[config.mk]
export PLATFORM = ihp-sg13g2
export DESIGN_NAME = bus_arb
export DESIGN_NICKNAME = d
export VERILOG_FILES = /design/src/rtl/bus_arb.sv
export SDC_FILE = /design/constraint.sdc
export NUM_CORES = 1
export LEC_CHECK = 0
export ABC_AREA = 1
export BUFFER_PORTS_ARGS = -buffer_cell sg13g2_buf_2
export CORE_MARGIN = 20
export CORE_UTILIZATION = 49
export CTS_BUF_LIST = sg13g2_buf_8
export CTS_CLUSTER_DIAMETER = 120
export CTS_CLUSTER_SIZE = 4
export DETAILED_ROUTE_END_ITERATION = 12
export MAX_ROUTING_LAYER = Metal4
export PLACE_DENSITY = 0.79
export SLEW_MARGIN = 15
export SYNTH_ARGS = -nofsm -noshare
export SYNTH_HDL_FRONTEND = slang
export SYNTH_SLANG_ARGS = --single-unit
[constraint.sdc]
create_clock -name clock -period 1.55 [get_ports clock]
set_clock_uncertainty 0.2 [all_clocks]
set_input_delay 0.2325 -clock clock [delete_from_list [all_inputs] [get_ports clock]]
set_output_delay 0.2325 -clock clock [all_outputs]
set_load 0.01 [all_outputs]
[src/rtl/bus_arb.sv]
// bus_arb: arbitrates an instruction-fetch port (IFU) and a load/store port
// (LSU) onto one downstream memory request/response channel. Only one
// transaction is outstanding at a time; each requester owns one pending slot.
//
// Ports
//   clock, reset_n                 clock, async active-low reset
//   ifu_reqValid, ifu_addr         fetch request pulse + address
//   ifu_respValid, ifu_rdata,      fetch response pulse, data, timeout flag
//   ifu_err
//   lsu_reqValid, lsu_wen,         load/store request pulse + fields
//   lsu_addr, lsu_wdata, lsu_wmask
//   lsu_respValid, lsu_rdata,      load/store response pulse, data (0 for
//   lsu_err                        stores), timeout flag
//   mem_reqValid, mem_reqReady     downstream request handshake
//   mem_addr, mem_wdata,           downstream request fields (0 when idle,
//   mem_wen, mem_wmask             wmask 0 for reads)
//   mem_respValid, mem_rdata       downstream response pulse + data
//   proto_err                      sticky: request from a busy requester
module bus_arb #(
  parameter int TIMEOUT = 255
) (
  input  logic        clock,
  input  logic        reset_n,
  input  logic        ifu_reqValid,
  input  logic [31:0] ifu_addr,
  output logic        ifu_respValid,
  output logic [31:0] ifu_rdata,
  output logic        ifu_err,
  input  logic        lsu_reqValid,
  input  logic        lsu_wen,
  input  logic [31:0] lsu_addr,
  input  logic [31:0] lsu_wdata,
  input  logic [3:0]  lsu_wmask,
  output logic        lsu_respValid,
  output logic [31:0] lsu_rdata,
  output logic        lsu_err,
  output logic        mem_reqValid,
  input  logic        mem_reqReady,
  output logic [31:0] mem_addr,
  output logic [31:0] mem_wdata,
  output logic        mem_wen,
  output logic [3:0]  mem_wmask,
  input  logic        mem_respValid,
  input  logic [31:0] mem_rdata,
  output logic        proto_err
);

  typedef enum logic [1:0] {IDLE, REQ, WAIT, RESP} state_t;

  typedef struct packed {
    logic        wen;
    logic [31:0] addr;
    logic [31:0] wdata;
    logic [3:0]  wmask;
  } slot_t;

  localparam logic [15:0] TO_LAST = 16'(TIMEOUT - 1);

  state_t      state, state_nx;
  slot_t       ifu_slot, lsu_slot, cur;
  logic        ifu_pend, lsu_pend;
  logic        ifu_acc, lsu_acc;
  logic        sel_lsu;
  logic        err_q;
  logic [31:0] data_q;
  logic [15:0] cnt;
  logic        to_hit;

  // A slot stays occupied from capture until its RESP cycle, so "pending or
  // active" is simply the occupied bit.
  assign ifu_acc = ifu_reqValid && !ifu_pend;
  assign lsu_acc = lsu_reqValid && !lsu_pend;
  assign to_hit  = (cnt == TO_LAST);
  assign cur     = sel_lsu ? lsu_slot : ifu_slot;

  always_ff @(posedge clock or negedge reset_n) begin
    if (!reset_n) state <= IDLE;
    else          state <= state_nx;
  end

  always_comb begin
    state_nx = state;
    case (state)
      IDLE: if (ifu_pend || lsu_pend || ifu_acc || lsu_acc) state_nx = REQ;
      // Timeout wins over a same-cycle accept: the transaction is abandoned
      // and any response to it lands outside WAIT and is ignored.
      REQ:  if (to_hit) state_nx = RESP;
            else if (mem_reqReady) state_nx = WAIT;
      // A response arriving on the timeout cycle is still real data; keep it.
      WAIT: if (mem_respValid || to_hit) state_nx = RESP;
      RESP: state_nx = IDLE;
      default: state_nx = IDLE;
    endcase
  end

  always_ff @(posedge clock or negedge reset_n) begin
    if (!reset_n) begin
      ifu_pend  <= 1'b0;
      lsu_pend  <= 1'b0;
      ifu_slot  <= '0;
      lsu_slot  <= '0;
      sel_lsu   <= 1'b0;
      err_q     <= 1'b0;
      data_q    <= '0;
      cnt       <= '0;
      proto_err <= 1'b0;
    end else begin
      if ((ifu_reqValid && ifu_pend) || (lsu_reqValid && lsu_pend))
        proto_err <= 1'b1;
      if (ifu_acc) begin
        ifu_pend      <= 1'b1;
        ifu_slot.addr <= ifu_addr;
      end
      if (lsu_acc) begin
        lsu_pend <= 1'b1;
        lsu_slot <= '{wen: lsu_wen, addr: lsu_addr, wdata: lsu_wdata, wmask: lsu_wmask};
      end
      case (state)
        IDLE: begin
          // Selection is only consumed when leaving IDLE; LSU has priority.
          sel_lsu <= lsu_pend || lsu_acc;
          cnt     <= '0;
          err_q   <= 1'b0;
          data_q  <= '0;
        end
        REQ: begin
          cnt <= cnt + 16'd1;
          if (to_hit) begin
            err_q  <= 1'b1;
            data_q <= '0;
          end
        end
        WAIT: begin
          cnt <= cnt + 16'd1;
          if (mem_respValid) begin
            err_q  <= 1'b0;
            data_q <= cur.wen ? 32'd0 : mem_rdata;
          end else if (to_hit) begin
            err_q  <= 1'b1;
            data_q <= '0;
          end
        end
        RESP: begin
          if (sel_lsu) lsu_pend <= 1'b0;
          else         ifu_pend <= 1'b0;
        end
        default: ;
      endcase
    end
  end

  assign ifu_respValid = (state == RESP) && !sel_lsu;
  assign lsu_respValid = (state == RESP) && sel_lsu;
  assign ifu_err       = ifu_respValid && err_q;
  assign lsu_err       = lsu_respValid && err_q;
  assign ifu_rdata     = ifu_respValid ? data_q : 32'd0;
  assign lsu_rdata     = lsu_respValid ? data_q : 32'd0;

  assign mem_reqValid  = (state == REQ);
  assign mem_addr      = mem_reqValid ? cur.addr : 32'd0;
  assign mem_wen       = mem_reqValid && cur.wen;
  assign mem_wdata     = mem_wen ? cur.wdata : 32'd0;
  assign mem_wmask     = mem_wen ? cur.wmask : 4'd0;

endmodule

### After elaboration in Yosys (flattened, before gate mapping)

Cells that the tools add are included.

* register bits: 156
* bits in latches: 0
* bits in writable memories: 0
* memory bits (read-only): 0
* bits of input ports: 139
* output and inout port bits: 139
* word-level logic and storage cells: 69
* memories: 0

* add/subtract/negate cells: 1
* multipliers: 0
* div/mod/pow operators: 0
* order comparisons: 0
* equality and inequality tests: 7
* shifts and indexed selects: 0
* muxes and demuxes: 25
* bitwise operators: 0
* reductions and logical operators: 23

Operators by type and width (count)
* $mux W32: 7
* $pmux W32 S3: 1
* $mux W69: 1
* $pmux W16 S2: 1
* $add A16 B1 Y16 const B: 1
* $eq A16 B8 Y1 const B: 1
* $logic_and A1 B1 Y1: 9
* $mux W1: 8
* $mux W2: 4
* $pmux W2 S4: 1
* $logic_or A1 B1 Y1: 6
* $eq A2 B2 Y1 const B: 2
* $mux W4: 1
* $ne A2 B2 Y1 const B: 2
* $logic_not A1 Y1: 3
* $ne A3 B1 Y1 const B: 1
* $pmux W1 S3: 1
* $reduce_and A3 Y1: 1
* $reduce_bool A3 Y1: 1
* $eq A2 B1 Y1 const B: 1
* $logic_not A2 Y1: 1
* $reduce_bool A2 Y1: 1
* $reduce_or A2 Y1: 1

### Logic depth before layout (Yosys ltp)

Gate-level depths: netlist of run 1.

* depth after elaboration: 6
* gate-level depth with buffers: 11
* depth with buffers taken out: 10

### Worst setup path before layout of run 1

OpenSTA, ideal clock, no wires.

* path type: register -> output
* start point: reg state[0]
* end point: out mem_wdata[10]
* arrival: 0.953 ns
* data required time: 1.117 ns
* setup slack: 0.165 ns
* cell stages (with the launch flop): 9
* buffers on the path: 2
* cell sequence: dfrbpq_1 > inv_1 > nor2_1 > buf_2 > inv_1 > nor2_1 > inv_1 > buf_1 > nor2b_1

* longest elaborated chain between the ends: 3

RTL lines
* from (decl): RTL line 59 `state_t state, state_nx;`
* from (signal assigned): RTL line 78 `else state <= state_nx;`
* $eq A2 B1 Y1: RTL line 159 `assign mem_reqValid = (state == REQ);`
* $logic_and A1 B1 Y1: RTL line 161 `assign mem_wen = mem_reqValid && cur.wen;`
* net mem_wen: RTL line 41 `output logic mem_wen,`
* $mux W32: RTL line 162 `assign mem_wdata = mem_wen ? cur.wdata : 32'd0;`
* to (decl): RTL line 40 `output logic [31:0] mem_wdata,`

The timed path passes the listed nets, and every way through them passes these cells.

### Worst setup path after layout of run 1

* start point: reg state[0]
* end point: out lsu_rdata[28]

* longest elaborated chain between the ends: 3

RTL lines
* $eq A2 B2 Y1: RTL line 153 `assign lsu_respValid = (state == RESP) && sel_lsu;`
* $logic_and A1 B1 Y1: RTL line 153
* $mux W32: RTL line 157 `assign lsu_rdata = lsu_respValid ? data_q : 32'd0;`
* to (decl): RTL line 35 `output logic [31:0] lsu_rdata,`

No other way between the ends.

==> qor.tcl, run 1 <==
set qor(pwr-share-comb_pct) 34.1
set qor(timing.hold.worst.class) {primary input to register}
set qor(max_slew.worst_pin.slew_ps) 324.4
set qor(floorplan.die_area_mm2) 0.04151
set qor(route.final.wire_length_mm) 47.15
set qor(synth_seq_area_share_pct) 58.17
set qor(pwr-share-clk_pct) 20.3
set qor(reg2reg_depth) 12
set qor(n_tap_cell) 0
set qor(whs_endpoint) {err_q}
set qor(drc) 0
set qor(boundaryPins) 278
set qor(grt_overflow_total) 0
set qor(switching_fraction_pct) 27.74
set qor(share_of_cells_above_drive_strength_1_pct) 38.54
set qor(hold_depth) 6
set qor(crit-reg2reg-capture) {data_q[19]}
set qor(placementRows) 42
set qor(fin_setup_tns_ps) -2835
set qor(netlist_instances) 760
set qor(first_global_vias) 7886
set qor(violations) {max-fanout violations, negative setup slack}
set qor(ir_worst_vdd_mv) 10.15
set qor(die_y_um) 203.7
set qor(first_pass_grt_wire_length_mm) 60.96
set qor(ys_ff_latch) 156
set qor(power.net_switching_mw) 5.001
set qor(crit_start) {state[0]}
set qor(synth_area_per_cell_um2) 17.29
set qor(timing.max_slew.rel_slack_pct) 87.06
set qor(pwr-share-seq_pct) 45.6
set qor(rr_startpoint) {state[0]}
set qor(period_minus_slack_ps) 1625
set qor(crit_required_ps) 1120
set qor(ys_types) 26
set qor(arrival_ps) 1190
set qor(min_from) {mem_respValid}
set qor(detail_route.first_pass.iterations) 7
set qor(dp_hpwl_mm) 26.27
set qor(final_util_pct) 81.30
set qor(clock_tree.root_cell) {sg13g2_buf_8}
set qor(preCtsSetupSlack_ps) -9.748
set qor(cts_num_sinks) 156
set qor(numCtsBuffers) 49
set qor(total_power_mw) 18.03
set qor(floorplan.core_area_mm2) 0.02591
set qor(cell_internal_pwr_mw) 13.03
set qor(tritoncts) {built}
set qor(endpoint_kind) {primary output}
set qor(share_of_the_clock_period_used_by_the_worst_path_pct) 104.8
set qor(design.final.nets) 1468
set qor(cts.path.max_buffers) 3
set qor(rsz_0062_raised_after_global_routing) {true}
set qor(finalMaxSlewViolations) 0
set qor(category_of_the_most_critical_setup_path) {register to primary output}
set qor(yosysWarnings) 1
set qor(final_hold_viol_count) 0
set qor(post_drt_via_cell_ratio) 6.234
set qor(syn_to_final_growth_pct) 60.34
set qor(drv.max_cap_violation_count) 0
set qor(grt_start_max_net_pins) 17
set qor(pwr_density_cell_mw_per_mm2) 855.8
set qor(drv_fanout) 1
set qor(fmaxAchievable_mhz) 615.4
set qor(syn-cell-area_mm2) 0.01314
set qor(die_w_um) 203.7
set qor(wire_per_inst_um) 35.42
set qor(fin_cells) 1331
set qor(status) {complete, but fails checks}
set qor(dpl.cell_count) 1106
set qor(grtUsageTotal_pct) 18.08
set qor(antennaDiodeCount) 0
set qor(worst-r2r-setup-slack_ps) -20
set qor(ant_nets) 0
set qor(antenna_found_initial) 0
set qor(timing.critical_path.fanout_max) 6
set qor(setup_viol_count_final) 103
set qor(vias) 8297
set qor(postLayoutSetupSlackWorst_ps) -74.88
set qor(worst_setup_path_start_kind) {register}
set qor(htree_levels) 5
set qor(clock_network_latency_to_the_later_pin_of_the_worst_skew_pair_ps) 300
set qor(cts.reportedPaths.clkPinSlew_ps) 30
set qor(synthesis.nets) 899
set qor(gp_congestion) 0.7722
set qor(io_buffer_count) 277
set qor(drt-initial-drc-count) 697
set qor(start_util_pct) 50.71
set qor(power.static_leakage_nw) 558.5
worst max path at each step:
stage | to | cells past startpoint
detailed placement | data_q[13] | 8
global route | mem_wdata[22] | 9
CTS | mem_wdata[26] | 9
finish | lsu_rdata[28] | 8
floorplan | mem_wdata[10] | 8
global placement | data_q[2] | 8
logic make-up after synthesis:
group | after synthesis | synth area share [%]
simple gates | 250 | 15.18
flops | 156 | 58.17
compound gates | 151 | 10.51
buf+inv | 134 | 6.615
mux | 69 | 9.529
layout by cell type, fill, tap and decap left out, types with 3 or more instances in the layout:
cell                  count
sg13g2_buf_8             79
sg13g2_nand2b_1           4
sg13g2_nand2_1           58
sg13g2_a21oi_2            8
sg13g2_buf_16             8
sg13g2_dfrbpq_2           4
sg13g2_dfrbpq_1         152
sg13g2_buf_4             10
sg13g2_buf_1             85
sg13g2_nor2_1            57
sg13g2_nand4_1            4
sg13g2_inv_4              5
sg13g2_buf_2            293
sg13g2_o21ai_1           68
sg13g2_nor2b_1           10
sg13g2_nand2_2            5
sg13g2_nor2_2            66
sg13g2_inv_2              3
sg13g2_nor2b_2           27
sg13g2_dlygate4sd3_1    135
sg13g2_a21oi_1           71
sg13g2_nand3_1            9
sg13g2_mux2_1            69
sg13g2_inv_1             87
routing by layer:
metal / routed length, µm / track usage [%] / vias to the layer above
Metal5: 0 / - / -
Metal4: 3979 / 1.355 / 0
Metal3: 18890 / 19.01 / 521
Metal2: 24270 / 33.62 / 4043
Metal1: - / - / 3733
synthesized netlist by cell type (all sizes together):
library cell | instances | area [µm²]
buf | 43 | 372.0
dfrbpq | 156 | 7642
nor3 | 4 | 50.80
a21oi | 79 | 716.7
inv | 91 | 497.1
nor2b | 37 | 339.3
a21o | 2 | 25.40
nor4 | 3 | 43.55
nand2 | 63 | 464.5
mux2 | 69 | 1252
o21ai | 68 | 616.9
nor2 | 123 | 903.6
nand4 | 4 | 43.55
and2 | 2 | 18.14
a22oi | 2 | 21.70
nand3 | 9 | 81.65
nand2b | 4 | 36.29
and3 | 1 | 12.70
timing repair:
action                                  CTS  global route
hold buffers                            135             0
endpoints found under the setup margin  137           164
hold endpoints to repair                136             0
cloned                                    0             0
setup buffers                             9            28
resized for setup                        56           146
pin swaps                                 3            16
power by group through the flow:
stage,logic [mW],registers [mW],clock network [mW]
floorplan,2.59,7.96,0
global placement,4.04,8.09,0
detailed placement,4.13,8.14,0
CTS,4.80,8.11,3.55
global route,6.49,8.31,3.82
finish,6.14,8.23,3.65
layout make-up:
class,count,area (µm²)
Clock buffer,49,1156
Clock inverter,4,21.77
Fill cell,801,4844
Inverter,91,528.0
Multi-Input combinational cell,470,5015
Sequential cell,156,7650
Timing Repair Buffer,561,6695
stage by stage:
step	hold WS, ps	instance area, µm²
after global routing	86.54	21070
after global placement	79.88	16300
after detailed placement	86.07	16310
after floorplan	67.48	13140
final	71.85	21070
after CTS	30.48	20050
registers in the layout, indices dropped and copies added (netlist names):
name	flops
cnt	16
ifu_slot	32
sel_lsu	1
lsu_slot	69
state	2
ifu_pend	1
data_q	32
lsu_pend	1
err_q	1
proto_err	1
critical path, cell delays in order (launching register included):
cell and delay [ps]:
sg13g2_dfrbpq_2 200, sg13g2_buf_8 80, sg13g2_nand2_2 70, sg13g2_nor2_2 110, sg13g2_inv_4 80, sg13g2_buf_1 110, sg13g2_buf_1 90, sg13g2_nor2_2 60
sg13g2_buf_2 90
Power figures use the tool's default switching activity.
==> run 2, diff against run 1 <==
PLACE_DENSITY = 0.81   (was 0.79)
==> run 2 against run 1 <==
Against the previous run: the flow still finishes with violations (max-fanout violations, negative setup slack); core utilization grew 0.36 points; global-route usage up 0.90 points; count of clock-buffer cells in the layout did not move; cell count about the same; clock power increased by 1%; critical path depth shrank 1; die area did not move; via count grew 2.2%; sequential share of layout area decreased by 0.16 points.
==> qor.tcl, run 2 (synthesis gave the netlist of run 1 again) <==
set qor(status) {complete, but fails checks}
set qor(violations) {max-fanout violations, negative setup slack}
set qor(power.static_leakage_nw) 562.6
set qor(post_drt_via_cell_ratio) 6.375
set qor(die_w_um) 203.7
set qor(ir_worst_vdd_mv) 16.08
set qor(first_global_vias) 7979
set qor(crit_required_ps) 1120
set qor(first_pass_grt_wire_length_mm) 63.83
set qor(ant_nets) 0
set qor(max_slew.worst_pin.slew_ps) 336.6
set qor(finalMaxSlewViolations) 0
set qor(cts.path.max_buffers) 3
set qor(cts.reportedPaths.clkPinSlew_ps) 30
set qor(largest_register_ffs) 69
set qor(setup_viol_count_final) 127
set qor(pwr-share-seq_pct) 45.4
set qor(grtUsageTotal_pct) 18.98
set qor(die_y_um) 203.7
set qor(tritoncts) {built}
set qor(drv_fanout) 1
set qor(rsz_0062_raised_after_global_routing) {true}
set qor(numCtsBuffers) 49
set qor(start_util_pct) 50.71
set qor(antenna_found_initial) 0
set qor(final_hold_viol_count) 0
set qor(endpoint_kind) {primary output}
set qor(boundaryPins) 278
set qor(floorplan.core_area_mm2) 0.02591
set qor(preCtsSetupSlack_ps) 17.47
set qor(dp_hpwl_mm) 25.94
set qor(timing.hold.worst.class) {primary input to register}
set qor(power.net_switching_mw) 5.093
set qor(floorplan.die_area_mm2) 0.04151
set qor(gp_congestion) 0.7788
set qor(switching_fraction_pct) 28.00
set qor(most_used_cells_in_the_layout_excluding_fill_and_tap_cells) {294 x sg13g2_buf_2, 152 x sg13g2_dfrbpq_1, 136 x sg13g2_dlygate4sd3_1}
set qor(clock_network_latency_to_the_later_pin_of_the_worst_skew_pair_ps) 300
set qor(design.final.nets) 1467
set qor(route.final.wire_length_mm) 48.26
set qor(share_of_the_clock_period_used_by_the_worst_path_pct) 106.6
set qor(pwr_density_cell_mw_per_mm2) 859.7
set qor(htree_levels) 5
set qor(layout_commonest_cell) {sg13g2_buf_2}
set qor(n_tap_cell) 0
set qor(wire_per_inst_um) 36.28
set qor(worst_setup_path_start_kind) {register}
set qor(cell_internal_pwr_mw) 13.10
set qor(grt_start_max_net_pins) 17
set qor(vias) 8479
set qor(category_of_the_most_critical_setup_path) {register to primary output}
set qor(timing.max_slew.rel_slack_pct) 86.58
set qor(antennaDiodeCount) 0
set qor(placement.cell_area_mm2) 0.01635
set qor(drt-initial-drc-count) 892
set qor(filler_cell_count) 748
set qor(drc) 0
set qor(pwr-share-comb_pct) 34.3
set qor(detail_route.first_pass.iterations) 5
set qor(grt_overflow_total) 0
set qor(period_minus_slack_ps) 1652
set qor(timing.critical_path.fanout_max) 7
set qor(fmaxAchievable_mhz) 605.4
set qor(largest-register) {lsu_slot}
set qor(clock_tree.root_cell) {sg13g2_buf_8}
set qor(placementRows) 42
set qor(largestRegisters) {lsu_slot (69), data_q (32), ifu_slot (32)}
set qor(arrival_ps) 1220
set qor(share_of_cells_above_drive_strength_1_pct) 38.72
set qor(pwr-share-clk_pct) 20.3
set qor(drv.max_cap_violation_count) 0
set qor(design_area_mm2) 0.02116
set qor(postLayoutSetupSlackWorst_ps) -101.9
set qor(syn_to_final_growth_pct) 61.05
set qor(io_buffer_count) 277
set qor(cts_num_sinks) 156
[run 2: cell types whose count changed in the layout (fill, tap and decap cells not counted)]
cell                  delta
sg13g2_buf_2             +1
sg13g2_buf_1             -1
sg13g2_a21oi_2           +2
sg13g2_nor2b_2           +1
sg13g2_a21oi_1           -2
sg13g2_nor2b_1           -1
sg13g2_buf_8             -7
sg13g2_buf_16            +5
sg13g2_dlygate4sd3_1     +1
[run 2: worst max-delay path, cell delays in order (launching register included)]
cell             delay, ps
sg13g2_dfrbpq_2        200
sg13g2_buf_2            90
sg13g2_nand2_2          80
sg13g2_nor2_2          130
sg13g2_inv_4           110
sg13g2_buf_8           120
sg13g2_nor2_1           80
sg13g2_buf_2           110
[run 2: repair_timing]
| item | CTS | global route |
|---|---|---|
| pin swaps | 2 | 19 |
| setup buffers | 9 | 27 |
| endpoints found under the setup margin | 132 | 160 |
| hold buffers | 136 | 0 |
| hold endpoints to repair | 137 | 0 |
| gates resized for setup | 80 | 135 |
[run 2: area by class of cell]
| class | count | area (µm²) | share of cell area [%] |
|---|---|---|---|
| Clock buffer | 49 | 1156 | 5.462 |
| Clock inverter | 4 | 21.77 | 0.1029 |
| Inverter | 91 | 528.0 | 2.495 |
| Multi-Input combinational cell | 470 | 5030 | 23.77 |
| Sequential cell | 156 | 7650 | 36.15 |
| Timing Repair Buffer | 560 | 6775 | 32.02 |
[run 2: final timing paths]
path / to / slack, ps / depth (start not counted) / startpoint
setup / recovery: lsu_rdata[12] / -100 / 7 / state[0]
min in group asynchronous: ifu_slot[62] / 360 / 2 / reset_n
setup reg to reg: data_q[10] / 40 / 7 / state[0]
hold / removal: state[1] / 60 / 5 / mem_reqReady
hold reg to reg: cnt[7] / 90 / 2 / cnt[7]
max in group asynchronous: ifu_slot[48] / 270 / 4 / reset_n
[run 2: power by group through the flow]
stage / Clock (mW) / Combinational [mW] / Sequential (mW)
2_1_floorplan: 0 / 2.59 / 7.96
3_3_place_gp: 0 / 4.11 / 8.09
3_5_place_dp: 0 / 4.19 / 8.13
4_1_cts: 3.57 / 4.85 / 8.10
5_1_grt: 3.83 / 6.59 / 8.32
6_report: 3.69 / 6.25 / 8.25
[run 2: metal layers]
metal | wire, µm | share of wire (%) | global-route usage (%)
Metal2 | 24460 | 51 | 35.90
Metal3 | 19110 | 40 | 19.44
Metal4 | 4687 | 9.7 | 1.472
Metal5 | 0 | 0 | -
[run 2: per-stage QoR]
step | cells | setup TNS [ps] | util [%] | hold slack [ps] | power [mW]
floorplan | 760 | 0 | - | 67.48 | 10.55
global placement | 1111 | 0 | 63.09 | 81.62 | 12.19
detailed placement | 1111 | 0 | 63.09 | 84.91 | 12.32
CTS | 1309 | -738.7 | 77.73 | 41.09 | 16.52
global route | 1330 | -17080 | 81.67 | 63.20 | 18.74
finish | 1330 | -6642 | 81.67 | 61.44 | 18.19
==> run 3, diff against run 2 <==
==> constraint.sdc (replaced) <==
create_clock -name clock -period 1.7 [get_ports clock]
set_clock_uncertainty 0.2 [all_clocks]
set_input_delay 0.255 -clock clock [delete_from_list [all_inputs] [get_ports clock]]
set_output_delay 0.255 -clock clock [all_outputs]
set_load 0.05 [all_outputs]
==> run 3 against run 2 <==
Against the previous run: the flow still finishes with violations (max-fanout violations, negative setup slack); final area up 0.74%; cell count fell by 2.1%; worst setup slack better by 100 ps; die area is the same; via count fell by 1.8%; sequential power decreased by 8.1%; register-to-register slack gained 60 ps; critical path depth did not move; flip-flop and latch count unchanged; combinational power grew 5.9%; clock power down 9.5%; largest power group unchanged.
==> qor.tcl, run 3 (synthesis gave the netlist of run 1 again) <==
set qor(rr_startpoint) {cnt[4]}
set qor(tritoncts) {built}
set qor(max_stage_delay_on_crit_path_ps) 210
set qor(period_minus_slack_ps) 1702
set qor(largest_register_ffs) 69
set qor(critical_path.cell_chain) {inv_2 > nor2_2 > buf_4 > buf_2 > o21ai_1 > a21oi_2 > buf_8}
set qor(die_w_um) 203.7
set qor(cp_slowest_cell) {sg13g2_dfrbpq_2}
set qor(share_of_the_clock_period_used_by_the_worst_path_pct) 100.1
set qor(maxUsedRoutingLayer) {Metal4}
set qor(max_slew.worst_pin.slew_ps) 345.2
set qor(detail_route.first_pass.iterations) 5
set qor(antenna_found_initial) 0
set qor(ir_worst_vdd_mv) 7.630
set qor(arrival_ps) 1250
set qor(boundaryPins) 278
set qor(layout_commonest_cell) {sg13g2_buf_2}
set qor(critical-path-top-delay-family) {buffers and inverters}
set qor(grt_start_max_net_pins) 17
set qor(grt_overflow_total) 0
set qor(placementRows) 42
set qor(cts.reportedPaths.clkPinSlew_ps) 30
set qor(htree_levels) 5
set qor(pwr_density_cell_mw_per_mm2) 822.5
set qor(ant_nets) 0
set qor(share_of_cells_above_drive_strength_1_pct) 35.94
set qor(filler_cell_count) 761
set qor(floorplan.core_area_mm2) 0.02591
set qor(rsz_0062_raised_after_global_routing) {true}
set qor(first_pass_grt_wire_length_mm) 61.82
set qor(cts.path.max_buffers) 3
set qor(gp_congestion) 0.7643
set qor(metal4WireLength_mm) 4.981
set qor(timing.hold.worst.class) {primary input to register}
set qor(category_of_the_most_critical_setup_path) {register to primary output}
set qor(endpoint_kind) {primary output}
set qor(numCtsBuffers) 49
set qor(final_hold_viol_count) 0
set qor(largestRegisters) {lsu_slot (69), data_q (32), ifu_slot (32)}
set qor(postLayoutSetupSlackWorst_ps) -1.626
set qor(n_tap_cell) 0
set qor(fmaxAchievable_mhz) 587.7
set qor(setup_viol_count_final) 2
set qor(most_used_cells_in_the_layout_excluding_fill_and_tap_cells) {205 x sg13g2_buf_2, 153 x sg13g2_dfrbpq_1, 136 x sg13g2_dlygate4sd3_1}
set qor(clock_network_latency_to_the_later_pin_of_the_worst_skew_pair_ps) 300
set qor(worst-r2r-setup-slack_ps) 100
set qor(cts_num_sinks) 156
set qor(timing.max_slew.rel_slack_pct) 86.23
set qor(design.final.nets) 1439
set qor(power.static_leakage_nw) 565.3
set qor(vias) 8324
set qor(reg2reg_depth) 9
set qor(post_drt_via_cell_ratio) 6.393
set qor(critical_path.endpoint) {mem_addr[25]}
set qor(antennaDiodeCount) 0
set qor(critical_path_cell_count) 7
set qor(largest-register) {lsu_slot}
set qor(detailroute.wirelength.metal3_mm) 19.32
set qor(finalMaxSlewViolations) 0
set qor(status) {complete, but fails checks}
set qor(crit-reg2reg-capture) {data_q[21]}
set qor(timing.critical_path.buf_inv) 4
set qor(wire_per_inst_um) 37.18
set qor(dp_hpwl_mm) 25.19
set qor(first_global_vias) 7794
set qor(violations) {max-fanout violations, negative setup slack}
set qor(crit_start) {state[0]}
set qor(fin_setup_tns_ps) -2.192
set qor(metal2_length_mm) 24.10
set qor(placement.cell_area_mm2) 0.01625
set qor(drc) 0
set qor(worst_setup_path_start_kind) {register}
set qor(die_y_um) 203.7
set qor(drt-initial-drc-count) 713
set qor(start_util_pct) 50.71
set qor(drv.max_cap_violation_count) 0
set qor(clock_tree.root_cell) {sg13g2_buf_8}
set qor(route.final.wire_length_mm) 48.41
set qor(syn_to_final_growth_pct) 62.24
set qor(drv_fanout) 1
set qor(timing.critical_path.fanout_max) 7
set qor(design_area_mm2) 0.02132
set qor(grtUsageTotal_pct) 18.31
set qor(crit_required_ps) 1240
set qor(io_buffer_count) 277
set qor(floorplan.die_area_mm2) 0.04151
[run 3: cell count changes in the layout (fill, tap and decap cells not counted), sizes merged]
cell  previous run  this run
buf            473       445
[run 3: how the worst min path moves through the flow]
| stage | startpoint | end | slack, ps | cells past startpoint |
|---|---|---|---|---|
| global placement | cnt[7] | cnt[7] | 80 | 2 |
| floorplan | cnt[7] | cnt[7] | 70 | 2 |
| finish | mem_reqReady | state[1] | 80 | 5 |
| global route | mem_reqReady | state[1] | 80 | 5 |
| detailed placement | ifu_slot[66] | ifu_slot[66] | 80 | 2 |
| CTS | reset_n | lsu_slot[29] | 6 | 1 |
[run 3: cell type report]
| type | count | area [µm²] | area share [%] |
|---|---|---|---|
| repair buffers | 532 | 7014 | 32.91 |
| inverters | 91 | 524.4 | 2.460 |
| multi-input cells | 470 | 4952 | 23.23 |
| clock buffers | 49 | 1156 | 5.422 |
| flip-flops and latches | 156 | 7648 | 35.88 |
| clock inverters | 4 | 21.77 | 0.1021 |
[run 3: report_power, final]
group / total, mW / internal (mW) / switching [mW]
Clock: 3.34 / 2.12 / 1.22
Combinational: 6.62 / 2.87 / 3.75
Sequential: 7.58 / 6.96 / 0.623
Total: 17.5 / 11.9 / 5.59
[run 3: through the flow]
stage               utilization [%]  hold slack (ps)  power (mW)  setup WS (ps)  cells
floorplan                         -            67.48       10.77         -36.94    760
global placement              62.65            78.29       12.10          184.7   1101
detailed placement            62.71            84.46       12.18          119.3   1103
CTS                           77.81            5.894       16.02         0.3629   1294
global route                  82.27            79.20       18.05         -96.20   1302
finish                        82.27            83.47       17.53         -1.626   1302
[run 3: timing repair]
action	in CTS	in global routing
endpoints found under the setup margin	125	143
pin swaps	2	5
cloned	0	0
setup buffers	3	7
hold buffers	135	1
endpoints found under the hold margin	135	1
resized for setup	92	175
[run 3: worst reg2reg max path, stage by stage (launching register included)]
cell             delay, ps
sg13g2_dfrbpq_1        210
sg13g2_nand2_2          70
sg13g2_nor2_2          110
sg13g2_inv_1            90
sg13g2_nor4_2          190
sg13g2_nor2_1          100
sg13g2_nor2_2          100
sg13g2_buf_2           150
sg13g2_buf_2           150
sg13g2_o21ai_1          90
[run 3: per-layer routing]
layer	vias to the layer above	track usage [%]
Metal5	-	-
Metal3	593	19.22
Metal2	4069	34.29
Metal4	0	1.165
Metal1	3662	-
